File: src/rtl/seq_det_pkg.sv
// Shared types and sizing helpers for the serial pattern detector.
package seq_det_pkg;

    typedef enum logic [1:0] {
        S_FILL = 2'd0,
        S_SCAN = 2'd1,
        S_HIT  = 2'd2
    } seq_det_state_t;

    // Width of a counter that must hold 0..pat_w inclusive.
    function automatic int fill_width(input int pat_w);
        return $clog2(pat_w + 1);
    endfunction

endpackage

File: src/rtl/sat_counter.sv
// Saturating up-counter; clr restarts from zero, sat flags the all-ones value.
module sat_counter #(
    parameter int W = 8
) (
    input  logic         clk,
    input  logic         reset,
    input  logic         clr,
    input  logic         inc,
    output logic [W-1:0] count,
    output logic         sat
);

    assign sat = &count;

    always_ff @(posedge clk) begin
        if (reset || clr)
            count <= '0;
        else if (inc && !sat)
            count <= count + 1'b1;
    end

endmodule

File: src/rtl/seq_det_moore.sv
// Moore serial pattern detector: compares the last PAT_W accepted bits against
// a run-time pattern, pulses d_out for one cycle per hit and counts hits.
module seq_det_moore
    import seq_det_pkg::*;
#(
    parameter int PAT_W = 4,
    parameter int CNT_W = 8
) (
    input  logic             clk,
    input  logic             reset,
    input  logic             clear,
    input  logic             en,
    input  logic             d_in,
    input  logic [PAT_W-1:0] pattern,
    input  logic             overlap,
    output logic             d_out,
    output logic [CNT_W-1:0] match_cnt,
    output logic             cnt_sat
);

    localparam int FILL_W = fill_width(PAT_W);
    localparam logic [FILL_W-1:0] FULL = FILL_W'(PAT_W);

    logic [PAT_W-1:0]  hist, hist_nxt;
    logic [FILL_W-1:0] fill, fill_nxt;
    logic              hit;
    seq_det_state_t    state;

    always_comb begin
        hist_nxt = {hist[PAT_W-2:0], d_in};
        fill_nxt = (fill == FULL) ? fill : fill + 1'b1;
        hit      = (fill_nxt == FULL) && (hist_nxt == pattern);
    end

    always_ff @(posedge clk) begin
        if (reset || clear) begin
            hist  <= '0;
            fill  <= '0;
            state <= S_FILL;
        end else if (en) begin
            if (hit) begin
                state <= S_HIT;
                // Non-overlapping mode consumes the matched bits immediately.
                hist  <= overlap ? hist_nxt : '0;
                fill  <= overlap ? fill_nxt : '0;
            end else begin
                hist  <= hist_nxt;
                fill  <= fill_nxt;
                state <= (fill_nxt == FULL) ? S_SCAN : S_FILL;
            end
        end else if (state == S_HIT) begin
            // fill already reflects the mode the hit was taken in.
            state <= (fill == FULL) ? S_SCAN : S_FILL;
        end
    end

    assign d_out = (state == S_HIT);

    sat_counter #(.W(CNT_W)) u_cnt (
        .clk   (clk),
        .reset (reset),
        .clr   (clear),
        .inc   (en && hit),
        .count (match_cnt),
        .sat   (cnt_sat)
    );

endmodule

File: config.mk
export PLATFORM = asap7
export DESIGN_NAME = seq_det_moore
export DESIGN_NICKNAME = d
export VERILOG_FILES = /design/src/rtl/seq_det_pkg.sv /design/src/rtl/sat_counter.sv /design/src/rtl/seq_det_moore.sv
export SDC_FILE = /design/constraint.sdc
export NUM_CORES = 1
export LEC_CHECK = 0
export BUFFER_PORTS_ARGS = -buffer_cell BUFx4_ASAP7_75t_R
export CORE_MARGIN = 1
export CORE_UTILIZATION = 40
export CORNER = TC
export CTS_CLUSTER_SIZE = 40
export DETAILED_ROUTE_END_ITERATION = 8
export MAX_ROUTING_LAYER = M5
export PLACE_DENSITY_LB_ADDON = 0.15
export SLEW_MARGIN = 20
export SYNTH_ARGS = -nofsm -noshare
export SYNTH_HDL_FRONTEND = slang
export SYNTH_SLANG_ARGS = --single-unit
File: constraint.sdc
# times in ps, capacitances in fF
create_clock -name clk -period 800 [get_ports clk]
set_input_delay 80 -clock clk [delete_from_list [all_inputs] [get_ports clk]]
set_output_delay 80 -clock clk [all_outputs]
set_load 5 [all_outputs]
### After elaboration in Yosys (flattened, before gate mapping)

Cells that the tools add are included.
Widths: inputs -> output; s select.

* add/sub/neg operators: 2
* equal/unequal tests: 4
* mux-type cells: 10
* reduce and logical (&&, ||, !) cells: 7

Operator list (number)
* $mux 3: 5
* $add 8x1->8 const B: 1
* $reduce_and 8->1: 1
* $eq 3x3->1 const B: 2
* $mux 2: 3
* $eq 4x4->1: 1
* $add 3x1->3 const B: 1
* $logic_and 1x1->1: 3
* $eq 2x2->1 const B: 1
* $mux 1: 2
* $reduce_bool 2->1: 1
* $logic_not 1->1: 1
* $logic_or 1x1->1: 1

* register bits after elaboration: 16
* bits of input ports: 10
* output and inout port bits: 10
* logic and storage cells: 27

### Logic depth before layout (Yosys ltp)

Gate-level depths: netlist of run 1.

* word-level depth: 6
* depth in mapped cells: 7
* depth with buffers taken out: 5

### Cells and area by module

Synthesis of run 1 repeated with hierarchy kept, for this count alone.

* cell total of the unflattened synthesis: 99
* area, all modules: 13.064 µm²

Modules (own cells, without submodules)
* seq_det_moore: instances 1, cells each 51, area an instance 6.896 µm², seq. area each 2.333 µm²
* sat_counter: instances 1, cells each 48, area an instance 6.167 µm², seq. area each 2.333 µm²

### Worst setup path after synthesis of run 1

No wires, ideal clock.

* kind: input port to flip-flop
* start: in pattern[0]
* end: reg u_cnt.count[6]
* arrival: 286.0 ps
* data required time: 793.2 ps
* setup slack: 507.2 ps
* stages: 6
* buffers on the path: 1
* cell sequence: XOR2x2 -> OR4x1 -> AO21x1 -> BUFx6f -> OR5x1 -> OA211x2

* word-level cells in the longest chain between the ends: 4

Ends and longest elaborated chain
* start: declaration: line seq_det_moore.sv:14 `input logic [PAT_W-1:0] pattern,`
* $eq 4x4->1: line seq_det_moore.sv:32 `hit = (fill_nxt == FULL) && (hist_nxt == pattern);`
* $logic_and 1x1->1: line seq_det_moore.sv:32
* $logic_and 1x1->1: line seq_det_moore.sv:63 `.inc (en && hit),`
* $logic_and 1x1->1: line sat_counter.sv:18 `else if (inc && !sat)`
* end signal: assignment: line sat_counter.sv:19 `count <= count + 1'b1;`
* end: declaration: line sat_counter.sv:9 `output logic [W-1:0] count,`

No other way between the ends.
A chain may end at the register's enable or synchronous reset.

### Final worst setup path of run 1

* start: reg u_cnt.count[0]
* end: out cnt_sat

* word-level cells in the longest chain between the ends: 1

Ends and longest elaborated chain
* $reduce_and 8->1: line sat_counter.sv:13 `assign sat = &count;`
* end: declaration: line seq_det_moore.sv:18 `output logic cnt_sat`

No other way between the ends.

==> impl_metrics.ini, run 1 <==
[sta]
worst_pin_slew_ps = 75.7
final.setup.tns_ps = 0
min_period_ps = 334
fin_ws_ps = 466
min_period_over_period_pct = 41.8
fin_skew_ps = 3.56
fmax_mhz = 2990
slew_violations = 0
hold_viol = 0
slew_headroom_pct = 76.4
rsz0062_at_grt = no
setup_viol = 0
hold_ws_ps = 62.4

[worst_setup_path]
ff2ff_path_depth = 5
crit_fanout = 7
cp_cell_sequence = OR5x1 -> NOR2x2 -> BUFx4
critPathCapture = cnt_sat
arrival_ps = 254
end_kind = primary output
crit-reg2reg-capture = u_cnt.count[6]
rrSetupSlack_ps = 506
cp.required_ps = 720
cp.buffers_inverters = 1
startpoint = u_cnt.count[0]
crit_type = flop to primary output
start_kind = flop
cp.depth = 3
crit_family = simple AND/OR/NAND/NOR gates
slowest_stage = OR5x1
r2r-start = hist[0]
cpPeakStageDelay_ps = 78

[yosys]
netlist_area_um2 = 13.0
synth_top_area_share_pct = 35.9
seq_area_frac_synth_pct = 35.9
synth.area.top_cells = DFFHQNx1, OR3x1, AOI21x1
ys_types = 26
synth.ff_latch_count = 16
yosysWarnings = 1
synth_area_leader_cell = DFFHQNx1
syn_inst = 101
syn-num-nets = 111
synth_area_per_cell_um2 = 0.129

[floorplan]
rows = 20
die_x_um = 7.70
start_util_pct = 42.5
coreArea_um2 = 30.6
die_height_um = 7.70
dieArea_um2 = 59.3
io_pins = 20

[global_route]
grt_pass1_wl_um = 385
grt_overflow_total = 0
grt_start_max_net_pins = 10
grt_usage_pct = 6.49
grt_pass1_vias = 911

[layout]
n_antenna_cell = 0
drive_gt1_share_pct = 33.1
stdcell_count = 158
mostFrequentLayoutCell = BUFx4
finalInstanceArea_um2 = 15.8
fin_util_pct = 51.7
area_delta_synth_final_pct = 21.6
layout_common_cells = BUFx4, DFFHQNx1, INVx1
nets = 130

[drt]
drt-m2-wl_um = 83
drt_iter0_markers = 5
drc_errors = 0
via_per_inst = 5.77
m3WireLength_um = 103
dr_wl_m4_um = 17
drtAntennaViolNets = 0
wl_per_cell_um = 1.34
vias = 912
routed_wl_um = 211
drt-pass1-iter-count = 2

[cts]
clockRootBuffer = BUFx2
cts_setup_buffers = 0
cts_tree = built
cts_resized = 0
numCtsBuffers = 3
insertion_delay_ps = 43
hold_buffers = 0
cts.clk_slew.worst_paths_ps = 28
cts_max_level = 1
clock_sinks = 16
cts_buffer_depth = 2

[min_path]
hold_path_class = flop to flop

[placed_design]
dp_slack_ps = 468
post_dp_cell_area_um2 = 15.6
port_buffers = 19
gp_congestion = 0.499
hpwl_um = 166
dp.cells = 155

[power]
ir_drop_mv = 1.11
finalPower_mw = 0.0392
power.density_mw_per_mm2 = 2480
leakage_nw = 14.0

[run_status]
run_status = finished, final reports clean

[job]
maxCapViolCount = 0
## worst min path at each step
stage                         from        endpoint  depth (start not counted)  slack [ps]
floorplan           u_cnt.count[7]  u_cnt.count[7]                          1          59
global placement    u_cnt.count[7]  u_cnt.count[7]                          1          63
detailed placement  u_cnt.count[7]  u_cnt.count[7]                          1          63
CTS                 u_cnt.count[7]  u_cnt.count[7]                          1          63
global route        u_cnt.count[7]  u_cnt.count[7]                          1          66
finish              u_cnt.count[7]  u_cnt.count[7]                          1          62
## flip-flops by register name, indices dropped and copies added, names as in the netlist
| register | flops |
|---|---|
| u_cnt.count | 8 |
| state | 2 |
| fill | 3 |
| hist | 3 |
## where the power goes
part | internal [mW] | leakage, nW | total [mW] | switching [mW]
Clock | 0.00391 | 0.205 | 0.0110 | 0.00710
Combinational | 0.00222 | 10.2 | 0.00413 | 0.00190
Sequential | 0.0238 | 3.51 | 0.0241 | 0.000318
## synthesized netlist by cell type, drive strengths merged
| cell type | instances |
|---|---|
| AND2 | 3 |
| OAI21 | 2 |
| AOI211 | 2 |
| AND3 | 5 |
| NOR2 | 6 |
| NOR3 | 2 |
| XNOR2 | 5 |
| OR5 | 3 |
| AND5 | 1 |
| OA211 | 3 |
| AOI21 | 5 |
| OR4 | 5 |
| AO32 | 1 |
| INV | 14 |
| OR3 | 7 |
| NAND2 | 4 |
| DFFHQN | 16 |
| XOR2 | 1 |
| AO21 | 5 |
| OA21 | 4 |
| BUF | 5 |
| OR2 | 2 |
## layer usage
metal,up-vias,track usage [%],part of all wire [%]
M5,0,1.30,2.8
M6,0,-,0
M7,-,-,0
M1,377,-,-
M3,40,9.69,49
M2,482,10.7,39
M4,13,2.61,8.1
## kinds of logic after synthesis
| group | share of synthesized area [%] |
|---|---|
| xor gates and xnor gates | 7.74 |
| and+or+nand+nor | 28.6 |
| buffers and inverters | 8.74 |
| DFF | 35.9 |
| AOI/OAI and AO/OA | 19.1 |
## layout make-up
class / count / area (um2)
Fill cell: 175 / 14.8
Tap cell: 40 / 1.17
Inverter: 14 / 0.627
Clock buffer: 3 / 0.219
Timing Repair Buffer: 19 / 1.94
Sequential cell: 16 / 4.67
Multi-Input combinational cell: 66 / 7.20
## worst register-to-register path: cells and delay by family, from the launching register on
family	cells	stage delay, ps
xor gates and xnor gates	1	28
AOI/OAI and AO/OA	2	89
and+or+nand+nor	2	105
DFF	1	70
Power figures use the tool's default switching activity.
==> inputs of run 2 (changes only) <==
ABC_AREA = 1   (was default)
clock period = 290 ps   (was 800 ps; I/O delays follow)
==> run 2 against run 1 <==
  * Worst setup slack got worse by 450 ps
  * Global-route usage decreased by 0.34 points
  * Clock power increased to 3.5 times the previous value
  * First-iteration DRC count increased by 20%
  * Count of clock-buffer cells in the layout increased by 1
  * Critical path type unchanged
==> impl_metrics.ini, run 2 <==
[placed_design]
gp_congestion = 0.537
hpwl_um = 198
port_buffers = 19

[drt]
drt-m2-wl_um = 105
vias = 954
drtAntennaViolNets = 0
wl_per_cell_um = 1.29
m3WireLength_um = 107
routed_wl_um = 238
drc_errors = 0
drt-pass1-iter-count = 2
drt_iter0_markers = 6
via_per_inst = 5.18
dr_wl_m4_um = 16

[sta]
rsz0062_at_grt = no
hold_ws_ps = 12.3
min_period_over_period_pct = 93.7
fin_skew_ps = 3.42
worst_pin_slew_ps = 64.8
final.setup.tns_ps = 0
setup_viol = 0
fmax_mhz = 3680
slew_headroom_pct = 79.8
slew_violations = 0
hold_viol = 0
min_period_ps = 272

[yosys]
synth_area_leader_cell = DFFHQNx1
synth_top_area_share_pct = 30.1
seq_area_frac_synth_pct = 30.1
synth.area.top_cells = DFFHQNx1, AOI21x1, AO21x1
syn-num-nets = 130
synth_comb_area_leader = simple AND/OR/NAND/NOR gates
synth_most_common_cell = DFFHQNx1
ys_top_cells_by_count = DFFHQNx1, AO21x1, NAND2x1
yosysWarnings = 1
async_reset_ff_share_pct = 0
ys_types = 23
synth_compound_area_share_pct = 21.9
synth.ff_latch_count = 16
synth_ff_type = DFFHQNx1
yosys.area_share.simple_pct = 32.0
netlist_area_um2 = 15.5
syn_inst = 120
synthXorXnorAreaFrac_pct = 8.27
synth_area_per_cell_um2 = 0.129
yosys.area_share.adder_pct = 0

[worst_setup_path]
slowest_stage = DFFHQNx1
arrival_ps = 243
start_kind = flop
cp_cell_sequence = NOR2x2 -> NAND2x2 -> NOR3x2 -> BUFx4
end_kind = primary output
rrSetupSlack_ps = 38
crit_type = flop to primary output
crit_fanout = 5
cp.required_ps = 261
cpPeakStageDelay_ps = 81

[global_route]
grt_start_max_net_pins = 16
grt_pass1_wl_um = 401
grt_usage_pct = 6.15
grt_overflow_total = 0
grt_pass1_vias = 944

[layout]
fillers = 199
largest_reg_flops = 8
reg_top3 = u_cnt.count: 8 flops, fill: 3 flops, hist: 3 flops
mostFrequentLayoutCell = BUFx4
drive_gt1_share_pct = 39.3
layout_common_cells = BUFx4, DFFHQNx1, AO21x1
area_delta_synth_final_pct = 21.0
nets = 151
largest-register = u_cnt.count
n_antenna_cell = 0
fin_util_pct = 51.3

[cts]
clock_sinks = 16
clockRootBuffer = BUFx2
cts_resized = 0
cts_buffer_depth = 2
cts_max_level = 1
numCtsBuffers = 3
hold_buffers = 0
insertion_delay_ps = 44
cts_tree = built
cts_setup_buffers = 0
cts.clk_slew.worst_paths_ps = 30

[job]
maxCapViolCount = 0

[floorplan]
rows = 22
io_pins = 20
start_util_pct = 42.4
die_x_um = 8.23
die_height_um = 8.23
dieArea_um2 = 67.7
coreArea_um2 = 36.6

[power]
leakage_nw = 16.5
power.density_mw_per_mm2 = 6430
finalPower_mw = 0.121
ir_drop_mv = 1.73

[run_status]
run_status = finished, final reports clean

[min_path]
hold_path_class = primary input to flop
run 2: cell types whose count changed after synthesis, sizes merged, moves of 3 or more:
cell and delta:
AND3 -5, AO21 +10, AOI21 +8, INV +4
NAND2 +13, NOR2 +9, NOR3 +3, OA21 -3
OR3 -7, OR4 -5, OR5 -3, XOR2 +4
run 2: cell families (layout without fill, tap and decap cells):
logic type             Yosys count  count (layout)
AND/OR/NAND/NOR                 42              42
buffers and inverters           21              41
XOR/XNOR                         8               8
flip-flops                      16              16
AO/OA/AOI/OAI                   33              33
run 2: worst max-delay path, delay by kind of cell (launching register included):
kind	cells	cell delay, ps
simple gates	3	76
flops	1	81
buf+inv	1	39
run 2: layer usage:
layer | vias to the layer above | global-route usage (%) | share of wire, %
M6 | 0 | - | 0
M5 | 0 | 2.06 | 3.4
M3 | 37 | 7.96 | 45
M7 | - | - | 0
M1 | 416 | - | -
M4 | 11 | 1.90 | 6.7
M2 | 490 | 11.4 | 44
run 2: layout make-up:
class                           count  area [um2]  area share, %
Inverter                           18       0.904           4.82
Clock buffer                        4       0.335           1.79
Tap cell                           44        1.28           6.84
Sequential cell                    16        4.67           24.9
Multi-Input combinational cell     83        9.64           51.4
Timing Repair Buffer               19        1.94           10.3
run 2: power breakdown:
group	internal [mW]	switching [mW]	total [mW]
combinational	0.00736	0.00800	0.0154
clock	0.0170	0.0216	0.0385
sequential	0.0658	0.000901	0.0667
run 2: path summary, 6_finish.rpt:
kind,startpoint,to,depth (start not counted)
hold reg to reg,fill[1],fill[1],1
hold / removal,en,hist[2],2
setup reg to reg,fill[0],u_cnt.count[6],7
setup / recovery,u_cnt.count[0],cnt_sat,4
run 2: metrics by stage:
step | std cells | setup slack [ps] | area [um2]
2_1_floorplan | 120 | 51.6 | 15.5
3_3_place_gp | 180 | 44.1 | 18.4
3_5_place_dp | 180 | 39.9 | 18.4
4_1_cts | 184 | 15.1 | 18.8
5_1_grt | 184 | 5.57 | 18.8
6_report | 184 | 18.4 | 18.8
==> inputs of run 3 (changes only) <==
BUFFER_PORTS_ARGS = default   (was -buffer_cell BUFx4_ASAP7_75t_R)
DONT_BUFFER_PORTS = 1   (was default)
==> run 3 against run 2 <==
  * Fmax up 9.6%
  * Final cell count is 8.2% lower
  * Combinational power is 21% lower
  * Sequential share of layout area up 2.4 points
  * First-iteration DRC count grew to 4.5 times the previous value
  * Total power down 2.7%
  * Clock skew grew 0.16 ps
  * Count of clock-buffer cells in the layout is the same
==> impl_metrics.ini, run 3 (synthesis results as in run 2) <==
[run_status]
run_status = finished, final reports clean

[floorplan]
dieArea_um2 = 67.7
io_pins = 20
rows = 22
die_height_um = 8.23
coreArea_um2 = 36.6
start_util_pct = 42.4
die_x_um = 8.23

[layout]
fin_util_pct = 46.9
n_antenna_cell = 0
nets = 136
area_delta_synth_final_pct = 10.4
layout_common_cells = DFFHQNx1, AO21x1, NAND2x1
reg_top3 = u_cnt.count: 8 flops, fill: 3 flops, hist: 3 flops
drive_gt1_share_pct = 32.0
largest-register = u_cnt.count
mostFrequentLayoutCell = DFFHQNx1
largest_reg_flops = 8

[sta]
fin_ws_ps = 42.1
fin_skew_ps = 3.58
worst_pin_slew_ps = 74.7
fmax_mhz = 4030
setup_viol = 0
slew_headroom_pct = 76.6
final.setup.tns_ps = 0
rsz0062_at_grt = no
hold_viol = 0
min_period_over_period_pct = 85.5
slew_violations = 0
min_period_ps = 248

[drt]
drt-pass1-iter-count = 2
routed_wl_um = 232
drc_errors = 0
drt_iter0_markers = 27
via_per_inst = 5.29
vias = 894
wl_per_cell_um = 1.37
drtAntennaViolNets = 0

[worst_setup_path]
arrival_ps = 279
start_kind = flop
ff2ff_path_depth = 7
cpPeakStageDelay_ps = 70
slowest_stage = DFFHQNx1
cp.required_ps = 321
crit-reg2reg-capture = u_cnt.count[1]
crit_type = flop to flop
startpoint = fill[0]
crit_fanout = 7
rrSetupSlack_ps = 42
end_kind = flop
cp_cell_sequence = INVx2 -> NOR3x1 -> OAI21x1 -> NOR2x2 -> NAND2x2 -> NAND2x1 -> AOI21x1
r2r-start = fill[0]

[placed_design]
dp_slack_ps = 41.0
gp_congestion = 0.584
port_buffers = 0
hpwl_um = 189

[job]
maxCapViolCount = 0

[min_path]
hold_path.startpoint = en
hold_path_class = primary input to flop
min_delay_path_depth = 3
hold_end = fill[2]

[cts]
clockRootBuffer = BUFx2
cts.clk_slew.worst_paths_ps = 29
cts_tree = built
insertion_delay_ps = 44
cts_max_level = 1
numCtsBuffers = 3
cts_buffer_depth = 2
clock_sinks = 16

[power]
leakage_nw = 13.5
ir_drop_mv = 1.84
power.density_mw_per_mm2 = 6850
finalPower_mw = 0.117

[global_route]
grt_pass1_vias = 897
grt_pass1_wl_um = 395
grt_overflow_total = 0
grt_usage_pct = 6.07
grt_start_max_net_pins = 13
[run 3: changes by cell type in the layout (fill, tap and decap cells not counted)]
cell   delta
BUFx4    -19
BUFx3     +1
BUFx2     +3
[run 3: worst max path at each step]
stage | slack (ps) | to | depth (start not counted)
after global placement | 44 | u_cnt.count[4] | 7
after floorplan | 52 | u_cnt.count[4] | 7
final | 42 | u_cnt.count[1] | 7
after detailed placement | 41 | u_cnt.count[4] | 7
after CTS | 41 | u_cnt.count[1] | 7
after global routing | 32 | u_cnt.count[6] | 7
[run 3: layout make-up]
| type | count | area [um2] |
|---|---|---|
| clock buffers | 4 | 0.335 |
| repair buffers | 4 | 0.306 |
| fillers | 206 | 19.4 |
| inverters | 18 | 0.904 |
| flip-flops and latches | 16 | 4.67 |
| multi-input cells | 83 | 9.64 |
| well taps | 44 | 1.28 |
[run 3: per-stage QoR]
| stage | instances | cell area [um2] | hold WS (ps) |
|---|---|---|---|
| finish | 169 | 17.1 | 1.93 |
| global route | 169 | 17.1 | 1.68 |
| CTS | 168 | 17.1 | 0.168 |
| detailed placement | 162 | 16.6 | 27.0 |
| global placement | 162 | 16.6 | 27.0 |
| floorplan | 120 | 15.5 | 47.0 |
[run 3: report_power, final]
group	total (mW)	switching [mW]	leakage, nW	internal (mW)
clock	0.0387	0.0217	0.341	0.0170
combinational	0.0121	0.00692	9.64	0.00514
sequential	0.0667	0.000887	3.52	0.0658
total	0.117	0.0295	13.5	0.0879
[run 3: per-layer routing]
| layer | global-route usage [%] | up-vias | wire length, um |
|---|---|---|---|
| M4 | 2.46 | 11 | 21 |
| M5 | 1.87 | 0 | 10 |
| M3 | 8.29 | 39 | 101 |
| M6 | - | 0 | 0 |
| M2 | 10.3 | 458 | 99 |
| M7 | - | - | 0 |
| M1 | - | 386 | - |
[run 3: timing repair]
item                      4_1_cts  5_1_grt
hold buffers                    2        1
resized for setup               0        0
setup buffers                   0        0
hold endpoints to repair        7        1
[run 3: worst max-delay path, delay by kind of cell, from the launching register on]
kind / cells / cell delay [ps]
buffers and inverters: 1 / 21
DFF: 1 / 70
and+or+nand+nor: 4 / 92
AOI/OAI and AO/OA: 2 / 49
